===== src/rtl/regfile_write_arbiter_if.sv =====
// Writeback bus between the two result sources and the register file write port.
// Groups both source handshakes, the registered write port and the pending mask.
interface regfile_write_arbiter_if #(
  parameter int MEM_SIZE  = 32,
  parameter int WORD_SIZE = 32
);
  localparam int IW = $clog2(MEM_SIZE);

  logic                 a_valid;
  logic                 a_ready;
  logic [IW-1:0]        a_reg;
  logic [WORD_SIZE-1:0] a_data;

  logic                 b_valid;
  logic                 b_ready;
  logic [IW-1:0]        b_reg;
  logic [WORD_SIZE-1:0] b_data;

  logic                 rf_wr;
  logic [IW-1:0]        rf_wr_reg;
  logic [WORD_SIZE-1:0] rf_wr_data;
  logic [MEM_SIZE-1:0]  pending_mask;

  modport master (
    output a_valid, a_reg, a_data,
    output b_valid, b_reg, b_data,
    input  a_ready, b_ready,
    input  rf_wr, rf_wr_reg, rf_wr_data,
    input  pending_mask
  );

  modport slave (
    input  a_valid, a_reg, a_data,
    input  b_valid, b_reg, b_data,
    output a_ready, b_ready,
    output rf_wr, rf_wr_reg, rf_wr_data,
    output pending_mask
  );
endinterface


===== src/rtl/regfile_write_arbiter.sv =====
// Two-source register file write arbiter with one-entry buffers per source.
// Define ARB_FIXED_PRIO_EN to make port B win contention between different registers.
module regfile_write_arbiter #(
  parameter int MEM_SIZE  = 32,
  parameter int WORD_SIZE = 32
) (
  input logic                   clk,
  input logic                   rst,
  regfile_write_arbiter_if.slave bus
);
  localparam int IW = $clog2(MEM_SIZE);

  typedef enum logic {
    PORT_A = 1'b0,
    PORT_B = 1'b1
  } port_e;

  logic                 buf_a_valid_q, buf_a_valid_d;
  logic [IW-1:0]        buf_a_reg_q, buf_a_reg_d;
  logic [WORD_SIZE-1:0] buf_a_data_q, buf_a_data_d;

  logic                 buf_b_valid_q, buf_b_valid_d;
  logic [IW-1:0]        buf_b_reg_q, buf_b_reg_d;
  logic [WORD_SIZE-1:0] buf_b_data_q, buf_b_data_d;

  port_e older_q, older_d;
`ifndef ARB_FIXED_PRIO_EN
  port_e rr_q, rr_d;
`endif

  logic                 rf_wr_q, rf_wr_d;
  logic [IW-1:0]        rf_wr_reg_q, rf_wr_reg_d;
  logic [WORD_SIZE-1:0] rf_wr_data_q, rf_wr_data_d;

  logic both;
  logic same_reg;
  logic gnt_a;
  logic gnt_b;
  logic acc_a;
  logic acc_b;
  logic load_a;
  logic load_b;
  logic [MEM_SIZE-1:0] pend;

  assign both     = buf_a_valid_q & buf_b_valid_q;
  assign same_reg = (buf_a_reg_q == buf_b_reg_q);

  // Pick one buffered write per cycle from buffer state only.
  always_comb begin
    gnt_a = 1'b0;
    gnt_b = 1'b0;
    unique case (1'b1)
      (buf_a_valid_q & ~buf_b_valid_q): gnt_a = 1'b1;
      (buf_b_valid_q & ~buf_a_valid_q): gnt_b = 1'b1;
      (both & same_reg): begin
        gnt_a = (older_q == PORT_A);
        gnt_b = (older_q == PORT_B);
      end
      (both & ~same_reg): begin
`ifdef ARB_FIXED_PRIO_EN
        gnt_b = 1'b1;
`else
        gnt_a = (rr_q == PORT_A);
        gnt_b = (rr_q == PORT_B);
`endif
      end
      default: ;
    endcase
  end

  assign bus.a_ready = ~buf_a_valid_q | gnt_a;
  assign bus.b_ready = ~buf_b_valid_q | gnt_b;

  assign acc_a  = bus.a_valid & bus.a_ready;
  assign acc_b  = bus.b_valid & bus.b_ready;
  assign load_a = acc_a & (bus.a_reg != '0);
  assign load_b = acc_b & (bus.b_reg != '0);

  // Buffer A: drain on grant, reload on accept (x0 writes vanish).
  always_comb begin
    buf_a_valid_d = buf_a_valid_q;
    buf_a_reg_d   = buf_a_reg_q;
    buf_a_data_d  = buf_a_data_q;
    if (gnt_a) buf_a_valid_d = 1'b0;
    if (load_a) begin
      buf_a_valid_d = 1'b1;
      buf_a_reg_d   = bus.a_reg;
      buf_a_data_d  = bus.a_data;
    end
  end

  // Buffer B: same drain/reload rule as A.
  always_comb begin
    buf_b_valid_d = buf_b_valid_q;
    buf_b_reg_d   = buf_b_reg_q;
    buf_b_data_d  = buf_b_data_q;
    if (gnt_b) buf_b_valid_d = 1'b0;
    if (load_b) begin
      buf_b_valid_d = 1'b1;
      buf_b_reg_d   = bus.b_reg;
      buf_b_data_d  = bus.b_data;
    end
  end

  // A freshly loaded entry is younger than whatever the other buffer holds.
  always_comb begin
    older_d = older_q;
    if (load_a & load_b) older_d = PORT_A;
    else if (load_a)     older_d = PORT_B;
    else if (load_b)     older_d = PORT_A;
  end

`ifndef ARB_FIXED_PRIO_EN
  // Under contention the pointer moves to the port that lost.
  always_comb begin
    rr_d = rr_q;
    if (both) rr_d = gnt_a ? PORT_B : PORT_A;
  end
`endif

  // Output stage: load the winner, otherwise drop the enable and hold.
  always_comb begin
    rf_wr_d      = gnt_a | gnt_b;
    rf_wr_reg_d  = rf_wr_reg_q;
    rf_wr_data_d = rf_wr_data_q;
    if (gnt_a) begin
      rf_wr_reg_d  = buf_a_reg_q;
      rf_wr_data_d = buf_a_data_q;
    end else if (gnt_b) begin
      rf_wr_reg_d  = buf_b_reg_q;
      rf_wr_data_d = buf_b_data_q;
    end
  end

  // Registers with a write still on its way to the register file.
  always_comb begin
    pend = '0;
    if (buf_a_valid_q) pend[buf_a_reg_q] = 1'b1;
    if (buf_b_valid_q) pend[buf_b_reg_q] = 1'b1;
    if (rf_wr_q)       pend[rf_wr_reg_q] = 1'b1;
    pend[0] = 1'b0;
  end

  // State registers; reset discards everything in flight.
  always_ff @(posedge clk or negedge rst) begin
    if (!rst) begin
      buf_a_valid_q <= 1'b0;
      buf_a_reg_q   <= '0;
      buf_a_data_q  <= '0;
      buf_b_valid_q <= 1'b0;
      buf_b_reg_q   <= '0;
      buf_b_data_q  <= '0;
      older_q       <= PORT_A;
`ifndef ARB_FIXED_PRIO_EN
      rr_q          <= PORT_A;
`endif
      rf_wr_q       <= 1'b0;
      rf_wr_reg_q   <= '0;
      rf_wr_data_q  <= '0;
    end else begin
      buf_a_valid_q <= buf_a_valid_d;
      buf_a_reg_q   <= buf_a_reg_d;
      buf_a_data_q  <= buf_a_data_d;
      buf_b_valid_q <= buf_b_valid_d;
      buf_b_reg_q   <= buf_b_reg_d;
      buf_b_data_q  <= buf_b_data_d;
      older_q       <= older_d;
`ifndef ARB_FIXED_PRIO_EN
      rr_q          <= rr_d;
`endif
      rf_wr_q       <= rf_wr_d;
      rf_wr_reg_q   <= rf_wr_reg_d;
      rf_wr_data_q  <= rf_wr_data_d;
    end
  end

  assign bus.rf_wr        = rf_wr_q;
  assign bus.rf_wr_reg    = rf_wr_reg_q;
  assign bus.rf_wr_data   = rf_wr_data_q;
  assign bus.pending_mask = pend;

endmodule


===== src/flat_wrapper.sv =====
// flat-port wrapper written by rule: the top's interface ports become plain ports
module regfile_write_arbiter_flat 
#(
  parameter int MEM_SIZE  = 32,
  parameter int WORD_SIZE = 32
)
  (clk, rst, bus_a_valid, bus_a_reg, bus_a_data, bus_b_valid, bus_b_reg, bus_b_data, bus_a_ready, bus_b_ready, bus_rf_wr, bus_rf_wr_reg, bus_rf_wr_data, bus_pending_mask);
  regfile_write_arbiter_if #(.MEM_SIZE(MEM_SIZE), .WORD_SIZE(WORD_SIZE)) bus_i ();
  input logic clk;
  input logic rst;
  input wire logic [$bits(bus_i.a_valid)-1:0] bus_a_valid;
  input wire logic [$bits(bus_i.a_reg)-1:0] bus_a_reg;
  input wire logic [$bits(bus_i.a_data)-1:0] bus_a_data;
  input wire logic [$bits(bus_i.b_valid)-1:0] bus_b_valid;
  input wire logic [$bits(bus_i.b_reg)-1:0] bus_b_reg;
  input wire logic [$bits(bus_i.b_data)-1:0] bus_b_data;
  output wire logic [$bits(bus_i.a_ready)-1:0] bus_a_ready;
  output wire logic [$bits(bus_i.b_ready)-1:0] bus_b_ready;
  output wire logic [$bits(bus_i.rf_wr)-1:0] bus_rf_wr;
  output wire logic [$bits(bus_i.rf_wr_reg)-1:0] bus_rf_wr_reg;
  output wire logic [$bits(bus_i.rf_wr_data)-1:0] bus_rf_wr_data;
  output wire logic [$bits(bus_i.pending_mask)-1:0] bus_pending_mask;
  assign bus_i.a_valid = bus_a_valid;
  assign bus_i.a_reg = bus_a_reg;
  assign bus_i.a_data = bus_a_data;
  assign bus_i.b_valid = bus_b_valid;
  assign bus_i.b_reg = bus_b_reg;
  assign bus_i.b_data = bus_b_data;
  assign bus_a_ready = bus_i.a_ready;
  assign bus_b_ready = bus_i.b_ready;
  assign bus_rf_wr = bus_i.rf_wr;
  assign bus_rf_wr_reg = bus_i.rf_wr_reg;
  assign bus_rf_wr_data = bus_i.rf_wr_data;
  assign bus_pending_mask = bus_i.pending_mask;
  regfile_write_arbiter #(.MEM_SIZE(MEM_SIZE), .WORD_SIZE(WORD_SIZE)) u_core (.clk(clk), .rst(rst), .bus(bus_i));
endmodule

===== config.mk =====
export PLATFORM = asap7
export DESIGN_NAME = regfile_write_arbiter_flat
export DESIGN_NICKNAME = d
export VERILOG_FILES = /design/src/rtl/regfile_write_arbiter_if.sv /design/src/rtl/regfile_write_arbiter.sv /design/src/flat_wrapper.sv
export SDC_FILE = /design/constraint.sdc
export NUM_CORES = 1
export LEC_CHECK = 0
export ABC_AREA = 1
export BUFFER_PORTS_ARGS = -buffer_cell BUFx2_ASAP7_75t_R
export CAP_MARGIN = 20
export CORE_MARGIN = 1.2
export CORE_UTILIZATION = 55
export CORNER = TC
export CTS_BUF_LIST = BUFx2_ASAP7_75t_R BUFx4_ASAP7_75t_R BUFx8_ASAP7_75t_R
export DETAILED_ROUTE_END_ITERATION = 16
export PLACE_DENSITY = 0.9
export SYNTH_ARGS = -nofsm -noshare
export SYNTH_HDL_FRONTEND = slang
export SYNTH_SLANG_ARGS = --single-unit

===== constraint.sdc =====
# times in ps, capacitances in fF
create_clock -name clk -period 533 [get_ports clk]
set_clock_uncertainty 10 [all_clocks]
set_input_delay 53.3 -clock clk [delete_from_list [all_inputs] [get_ports clk]]
set_output_delay 53.3 -clock clk [all_outputs]
set_load 1 [all_outputs]

==> results of run 1 <==
-- tightest hold or removal path: stages --
cell	delay [ps]
BUFx2	15
BUFx2	18
INVx1	9
OAI21x1	8
-- area by class of cell --
type,count,area share (%)
Tap cell,100,2.24
Sequential cell,116,33.8
Clock buffer,23,2.96
Inverter,156,5.26
Multi-Input combinational cell,427,36.6
Tie cell,117,3.94
Clock inverter,8,0.460
Timing Repair Buffer,257,14.7
-- per-stage QoR --
step	instances	hold slack (ps)	utilization [%]	power, uW
finish	1204	2.28	70.5	1450
global route	1204	0.230	70.5	1510
CTS	1197	0.157	70.2	1450
detailed placement	1072	46.4	64.1	1190
global placement	1072	46.1	64.1	1180
floorplan	859	22.1	-	1080
-- metal layers --
metal  vias up  global-route usage, %  part of all wire [%]
M7           -                      0                     0
M6           0                      0                     0
M5           0                   3.81                   4.5
M4         107                   3.51                    13
M3         625                   21.9                    50
M2        4192                   23.3                    32
M1        2983                      -                     -
-- logic make-up after synthesis --
kind of cell	synth area share, %
simple gates	21.3
flops	42.4
compound gates	23.3
buf+inv	11.7
xor+xnor	1.28
other cells	0.0843
-- cells in the mapped netlist --
master	number	area (um2)
AND2x2	8	0.700
AND2x4	1	0.146
AND3x1	73	6.39
AND3x4	1	0.204
AO21x1	25	2.19
AO221x1	6	0.875
AO22x1	25	3.28
AOI21x1	76	8.86
BUFx12f	6	1.57
BUFx2	15	1.09
BUFx3	8	0.700
BUFx4f	3	0.350
BUFx5	1	0.117
BUFx6f	10	1.46
DFFASRHQNx1	116	44.0
INVx1	155	6.78
INVx2	1	0.0583
NAND2x1	75	6.56
NAND2x2	4	0.583
NAND3x1	39	6.25
NAND3x2	2	0.583
NOR2x1	3	0.262
NOR3x1	1	0.160
OA21x2	3	0.306
OAI21x1	74	8.63
OR4x1	3	0.306
TIEHIx1	1	0.0437
TIELOx1	1	0.0437
XNOR2x1	2	0.350
XNOR2x2	1	0.160
XOR2x1	1	0.175
XOR2x2	4	0.642
-- power groups by stage --
stage	clock [uW]	combinational, uW	sequential, uW
2_1_floorplan	0	619	460
3_3_place_gp	0	706	474
3_5_place_dp	0	717	477
4_1_cts	245	731	471
5_1_grt	254	772	479
6_report	245	734	472
-- how the worst max path moves through the flow --
stage | end | slack, ps | cells after the start
6_report | bus_b_ready | 55 | 6
5_1_grt | bus_b_ready | 45 | 6
4_1_cts | bus_b_ready | 62 | 6
3_5_place_dp | u_core.buf_b_data_q[22] | 128 | 8
3_3_place_gp | u_core.buf_b_data_q[27] | 134 | 8
2_1_floorplan | u_core.buf_b_data_q[18] | 216 | 10
-- repair_timing --
action                    4_1_cts  5_1_grt
resized for setup               0        0
hold endpoints to repair      125        7
hold buffers                   94        7
==> impl_metrics.csv, run 1 <==
group,metric,value,unit
setup_path,r2r_cells,8,
setup_path,critPathSlowestCell,"DFFASRHQNx1",
setup_path,cp_cell_sequence,"XNOR2x1 -> NAND3x1 -> NOR2x1 -> NAND3x2 -> AND2x4 -> BUFx2",
floorplanning,dieArea,260,um2
run_status,status,"completed",
setup_path,crit_fanout,39,
setup_path,startpoint_type,"register",
detailed_routing,wl,2.27,mm
detailed_routing,vias,7907,
setup_path,crit_type,"register to output pin",
timing,finalMaxSlewViolations,0,
timing,min_period,478,ps
timing,setup_violations,0,
cells_and_area,finalNetCount,1170,
setup_path,r2r_start,"u_core.buf_b_reg_q[2]",
clock_network,cts_sinks,116,
pwr,switchingPower,624,uW
timing,fin_tns_setup,0,ps
cells_and_area,regArea,44.0,um2
placement,place_hpwl,1.54,mm
setup_path,cp-end-kind,"output pin",
min_path,min_from,"bus_a_reg[4]",
placement,gp_congestion,0.573,
setup_path,worst-r2r-setup-slack,126,ps
min_path,min_to,"u_core.buf_a_reg_q[4]",
cells_and_area,fin_area,130,um2
timing,relSlewSlack,21.9,%
detailed_routing,avgViaCountPerCell,6.57,
detailed_routing,drt-pass1-iter-count,4,
synth,yosys_register_bits,116,
setup_path,required,470,ps
timing,setup_ws,55.1,ps
setup_path,cp.arrival,415,ps
grt,grt_max_degree,66,
floorplanning,pin_count,150,
pwr,power_density,11200,nW/um2
cells_and_area,multiInputGateArea,47.6,um2
detailed_routing,drt.antenna.violating_nets,0,
grt,gr-total-overflow,0,
placement,pre_cts_slack,128,ps
pwr,leakage,0.0850,uW
cells_and_area,diodes,0,
floorplanning,core-area,184,um2
detailed_routing,drc,0,
synth,yosys_warnings,1,
timing,max_freq,2090,MHz
synth,ys_seq_area_share,42.4,%
pwr,p_int,827,uW
placement,io_buffers,148,
detailed_routing,wl_m4,286,um
synth,synthCells,744,
min_path,hold_path_class,"primary input to register",
cells_and_area,layout_commonest_cell,"BUFx2",
job,maxCapViolations,0,
grt,grt_pass1_wl,3.66,mm
synth,synthesis.area,104,um2
synth,avgSynthCellArea,0.140,um2
clock_network,cts-root-buf,"BUFx4",
clock_network,cts_setup_buffers,0,
floorplanning,initial_core_util,56.3,%
pwr,clock_power_share,16.9,%
detailed_routing,wl_m2,734,um
pwr,swShare,43.0,%
timing,hold_violations,0,
detailed_routing,post_drt_wl_per_cell,1.88,um
setup_path,max_stage_delay,90,ps
timing,fin_crit_sh,89.7,%
pwr,irDropWorstVdd,3950,uV
detailed_routing,m3WireLength,1.14,mm
pwr,seq_power_share,32.5,%
cells_and_area,mostFrequentLayoutCells,"249 x BUFx2, 155 x INVx1, 116 x DFFASRHQNx1, 116 x TIEHIx1, 76 x AOI21x1",
cells_and_area,drive_gt1_share,28.4,%
timing,worstMarginPinSlew,250,ps
floorplanning,rows,50,
pwr,power_frac_comb,50.6,%
grt,grt_use_total,10.7,%
clock_network,clock_latency,78,ps
cells_and_area,nFillCells,855,
timing,rsz0062_at_grt,"false",
setup_path,crit_family,"simple AND/OR/NAND/NOR gates",
clock_network,cts_tree,"built",
floorplanning,fp.dieH,16.1,um
clock_network,cts-htree-levels,4,
setup_path,startpoint,"u_core.buf_b_reg_q[2]",
detailed_routing,drt_iter0_drc,198,
setup_path,r2r-end,"u_core.buf_b_data_q[22]",
floorplanning,die_w,16.1,um
cells_and_area,area_delta_synth_final,25.2,%
clock_network,cts_made_buffers,17,
placement,post_dp_cell_area,118,um2
grt,grt_pass1_vias,7495,
setup_path,cp_num_buf_inv,1,
synth,ys_types,32,
clock_network,clk_pin_slew,15,ps
clock_network,clk_path_buf_depth,2,
min_path,worstHoldPathCells,4,
Power figures use the tool's default switching activity.
==> run 2, diff against run 1 <==
--- a/config.mk
+++ b/config.mk
@@ -9,11 +9,11 @@
 export BUFFER_PORTS_ARGS = -buffer_cell BUFx2_ASAP7_75t_R
 export CAP_MARGIN = 20
 export CORE_MARGIN = 1.2
-export CORE_UTILIZATION = 55
+export CORE_UTILIZATION = 40
 export CORNER = TC
 export CTS_BUF_LIST = BUFx2_ASAP7_75t_R BUFx4_ASAP7_75t_R BUFx8_ASAP7_75t_R
 export DETAILED_ROUTE_END_ITERATION = 16
-export PLACE_DENSITY = 0.9
+export PLACE_DENSITY = 0.72
 export SYNTH_ARGS = -nofsm -noshare
 export SYNTH_HDL_FRONTEND = slang
 export SYNTH_SLANG_ARGS = --single-unit
==> run 2 against run 1 <==
Net effect:
- non-clock buffer count rose by 23
- sequential share of layout area fell by 0.64 points
- critical endpoint unchanged
- largest cell class unchanged
- clock power fell by 3%
- critical path depth did not move
==> impl_metrics.csv, run 2 (synthesis results as in run 1) <==
group,metric,value,unit
run_status,status,"completed",
clock_network,cts-htree-levels,4,
pwr,power,1450,uW
clock_network,cts_setup_buffers,0,
cells_and_area,nFillCells,1338,
timing,fin_tns_setup,0,ps
cells_and_area,drive_gt1_share,29.9,%
grt,use_m4,2.43,%
setup_path,cp.arrival,383,ps
placement,gp_congestion,0.558,
cells_and_area,finalNetCount,1193,
detailed_routing,drt.antenna.violating_nets,0,
detailed_routing,drc,0,
detailed_routing,drt-pass1-iter-count,4,
cells_and_area,diodes,0,
setup_path,cp_cell_sequence,"XNOR2x1 -> NAND3x1 -> NOR2x1 -> NAND3x2 -> AND2x4 -> BUFx2",
setup_path,required,470,ps
min_path,hold_path_class,"primary input to register",
clock_network,clock_latency,79,ps
timing,fin_crit_sh,83.7,%
job,maxCapViolations,0,
detailed_routing,post_drt_wl_per_cell,1.90,um
grt,grt.busiest_layer,"M2",
setup_path,cp-end-kind,"output pin",
grt,grt_max_degree,76,
setup_path,startpoint,"u_core.buf_b_reg_q[2]",
min_path,min_from,"bus_a_reg[3]",
clock_network,cts_sinks,116,
detailed_routing,wl,2.37,mm
placement,place_hpwl,1.65,mm
timing,hold_violations,0,
timing,finalMaxSlewViolations,0,
cells_and_area,layout_commonest_cell,"BUFx2",
cells_and_area,mostFrequentLayoutCells,"269 x BUFx2, 155 x INVx1, 116 x DFFASRHQNx1, 116 x TIEHIx1, 76 x AOI21x1",
floorplanning,core-area,255,um2
clock_network,cts_tree,"built",
cells_and_area,regArea,44.0,um2
grt,grt_pass1_wl,3.73,mm
cells_and_area,multiInputGateArea,47.6,um2
timing,worstMarginPinSlew,258,ps
clock_network,cts_made_buffers,17,
detailed_routing,avgViaCountPerCell,6.36,
cells_and_area,fin_util,51.8,%
floorplanning,die_w,18.5,um
grt,gr-total-overflow,0,
setup_path,r2r_start,"u_core.buf_b_reg_q[2]",
grt,grt_util_m2,19.3,%
setup_path,critPathSlowestCell,"DFFASRHQNx1",
cells_and_area,area_delta_synth_final,27.6,%
floorplanning,initial_core_util,40.6,%
setup_path,crit_type,"register to output pin",
clock_network,clk_path_buf_depth,2,
grt,grt_use_total,8.39,%
detailed_routing,drt_iter0_drc,167,
pwr,leakage,0.0873,uW
floorplanning,rows,59,
timing,rsz0062_at_grt,"false",
floorplanning,fp.dieH,18.5,um
timing,setup_violations,0,
grt,gr-usage-m3,16.8,%
cells_and_area,fin_area,132,um2
timing,max_freq,2240,MHz
clock_network,clk_pin_slew,16,ps
placement,post_dp_cell_area,119,um2
detailed_routing,vias,7924,
grt,grt_pass1_vias,7498,
setup_path,startpoint_type,"register",
pwr,power_density,11000,nW/um2
floorplanning,pin_count,150,
timing,min_period,446,ps
timing,relSlewSlack,19.4,%
clock_network,cts-root-buf,"BUFx4",
setup_path,crit_fanout,27,
pwr,irDropWorstVdd,3610,uV
placement,io_buffers,148,
setup_path,max_stage_delay,89,ps
floorplanning,dieArea,343,um2
==> run 2: changes by cell type in the layout (fill, tap and decap cells not counted), sizes merged <==
cell	before	now
BUF	280	300
INV	164	168
==> run 2: critical path: cells and delay by family, from the launching register on <==
kind | cells | cell delay, ps
xor gates and xnor gates | 1 | 36
buffers and inverters | 1 | 38
DFF | 1 | 89
and+or+nand+nor | 4 | 134
==> run 2: through the flow <==
step	instances	worst slack, ps	hold slack, ps
2_1_floorplan	859	216	22.1
3_3_place_gp	1092	133	46.2
3_5_place_dp	1092	127	46.7
4_1_cts	1222	83.1	0.352
5_1_grt	1246	68.7	0.0122
6_report	1246	87.0	3.11
==> run 2: repair_timing <==
item | CTS | global route
hold buffers | 98 | 23
resized for setup | 0 | 0
endpoints found under the hold margin | 74 | 54
==> run 2: metal layers <==
metal / part of all wire (%) / up-vias / wire [um]
M1: - / 3030 / -
M2: 37 / 4307 / 883
M3: 49 / 489 / 1150
M4: 9.5 / 98 / 226
M5: 4.5 / 0 / 106
M6: 0 / 0 / 0
M7: 0 / - / 0
==> run 2: final cells by class <==
| cell class | count | area share, % |
|---|---|---|
| clock buffers | 20 | 2.51 |
| tie cells | 117 | 3.86 |
| flip-flops and latches | 116 | 33.2 |
| multi-input cells | 427 | 35.9 |
| well taps | 118 | 2.60 |
| repair buffers | 280 | 16.0 |
| inverters | 156 | 5.16 |
| clock inverters | 12 | 0.737 |
==> run 2: final timing paths <==
kind	end	slack, ps	cells after the start
hold / removal	u_core.buf_a_reg_q[3]	3	4
max in group asynchronous	u_core.buf_a_data_q[19]	403	5
hold reg to reg	u_core.buf_b_data_q[7]	46	1
setup reg to reg	u_core.buf_b_data_q[21]	131	8
min in group asynchronous	u_core.bus.rf_wr_data[10]	14	4
setup / recovery	bus_b_ready	87	6
==> run 2: where the power goes <==
group          leakage [uW]  switching, uW  internal, uW
logic                0.0615            446           297
clock network       0.00558            109           128
registers            0.0202           76.6           394
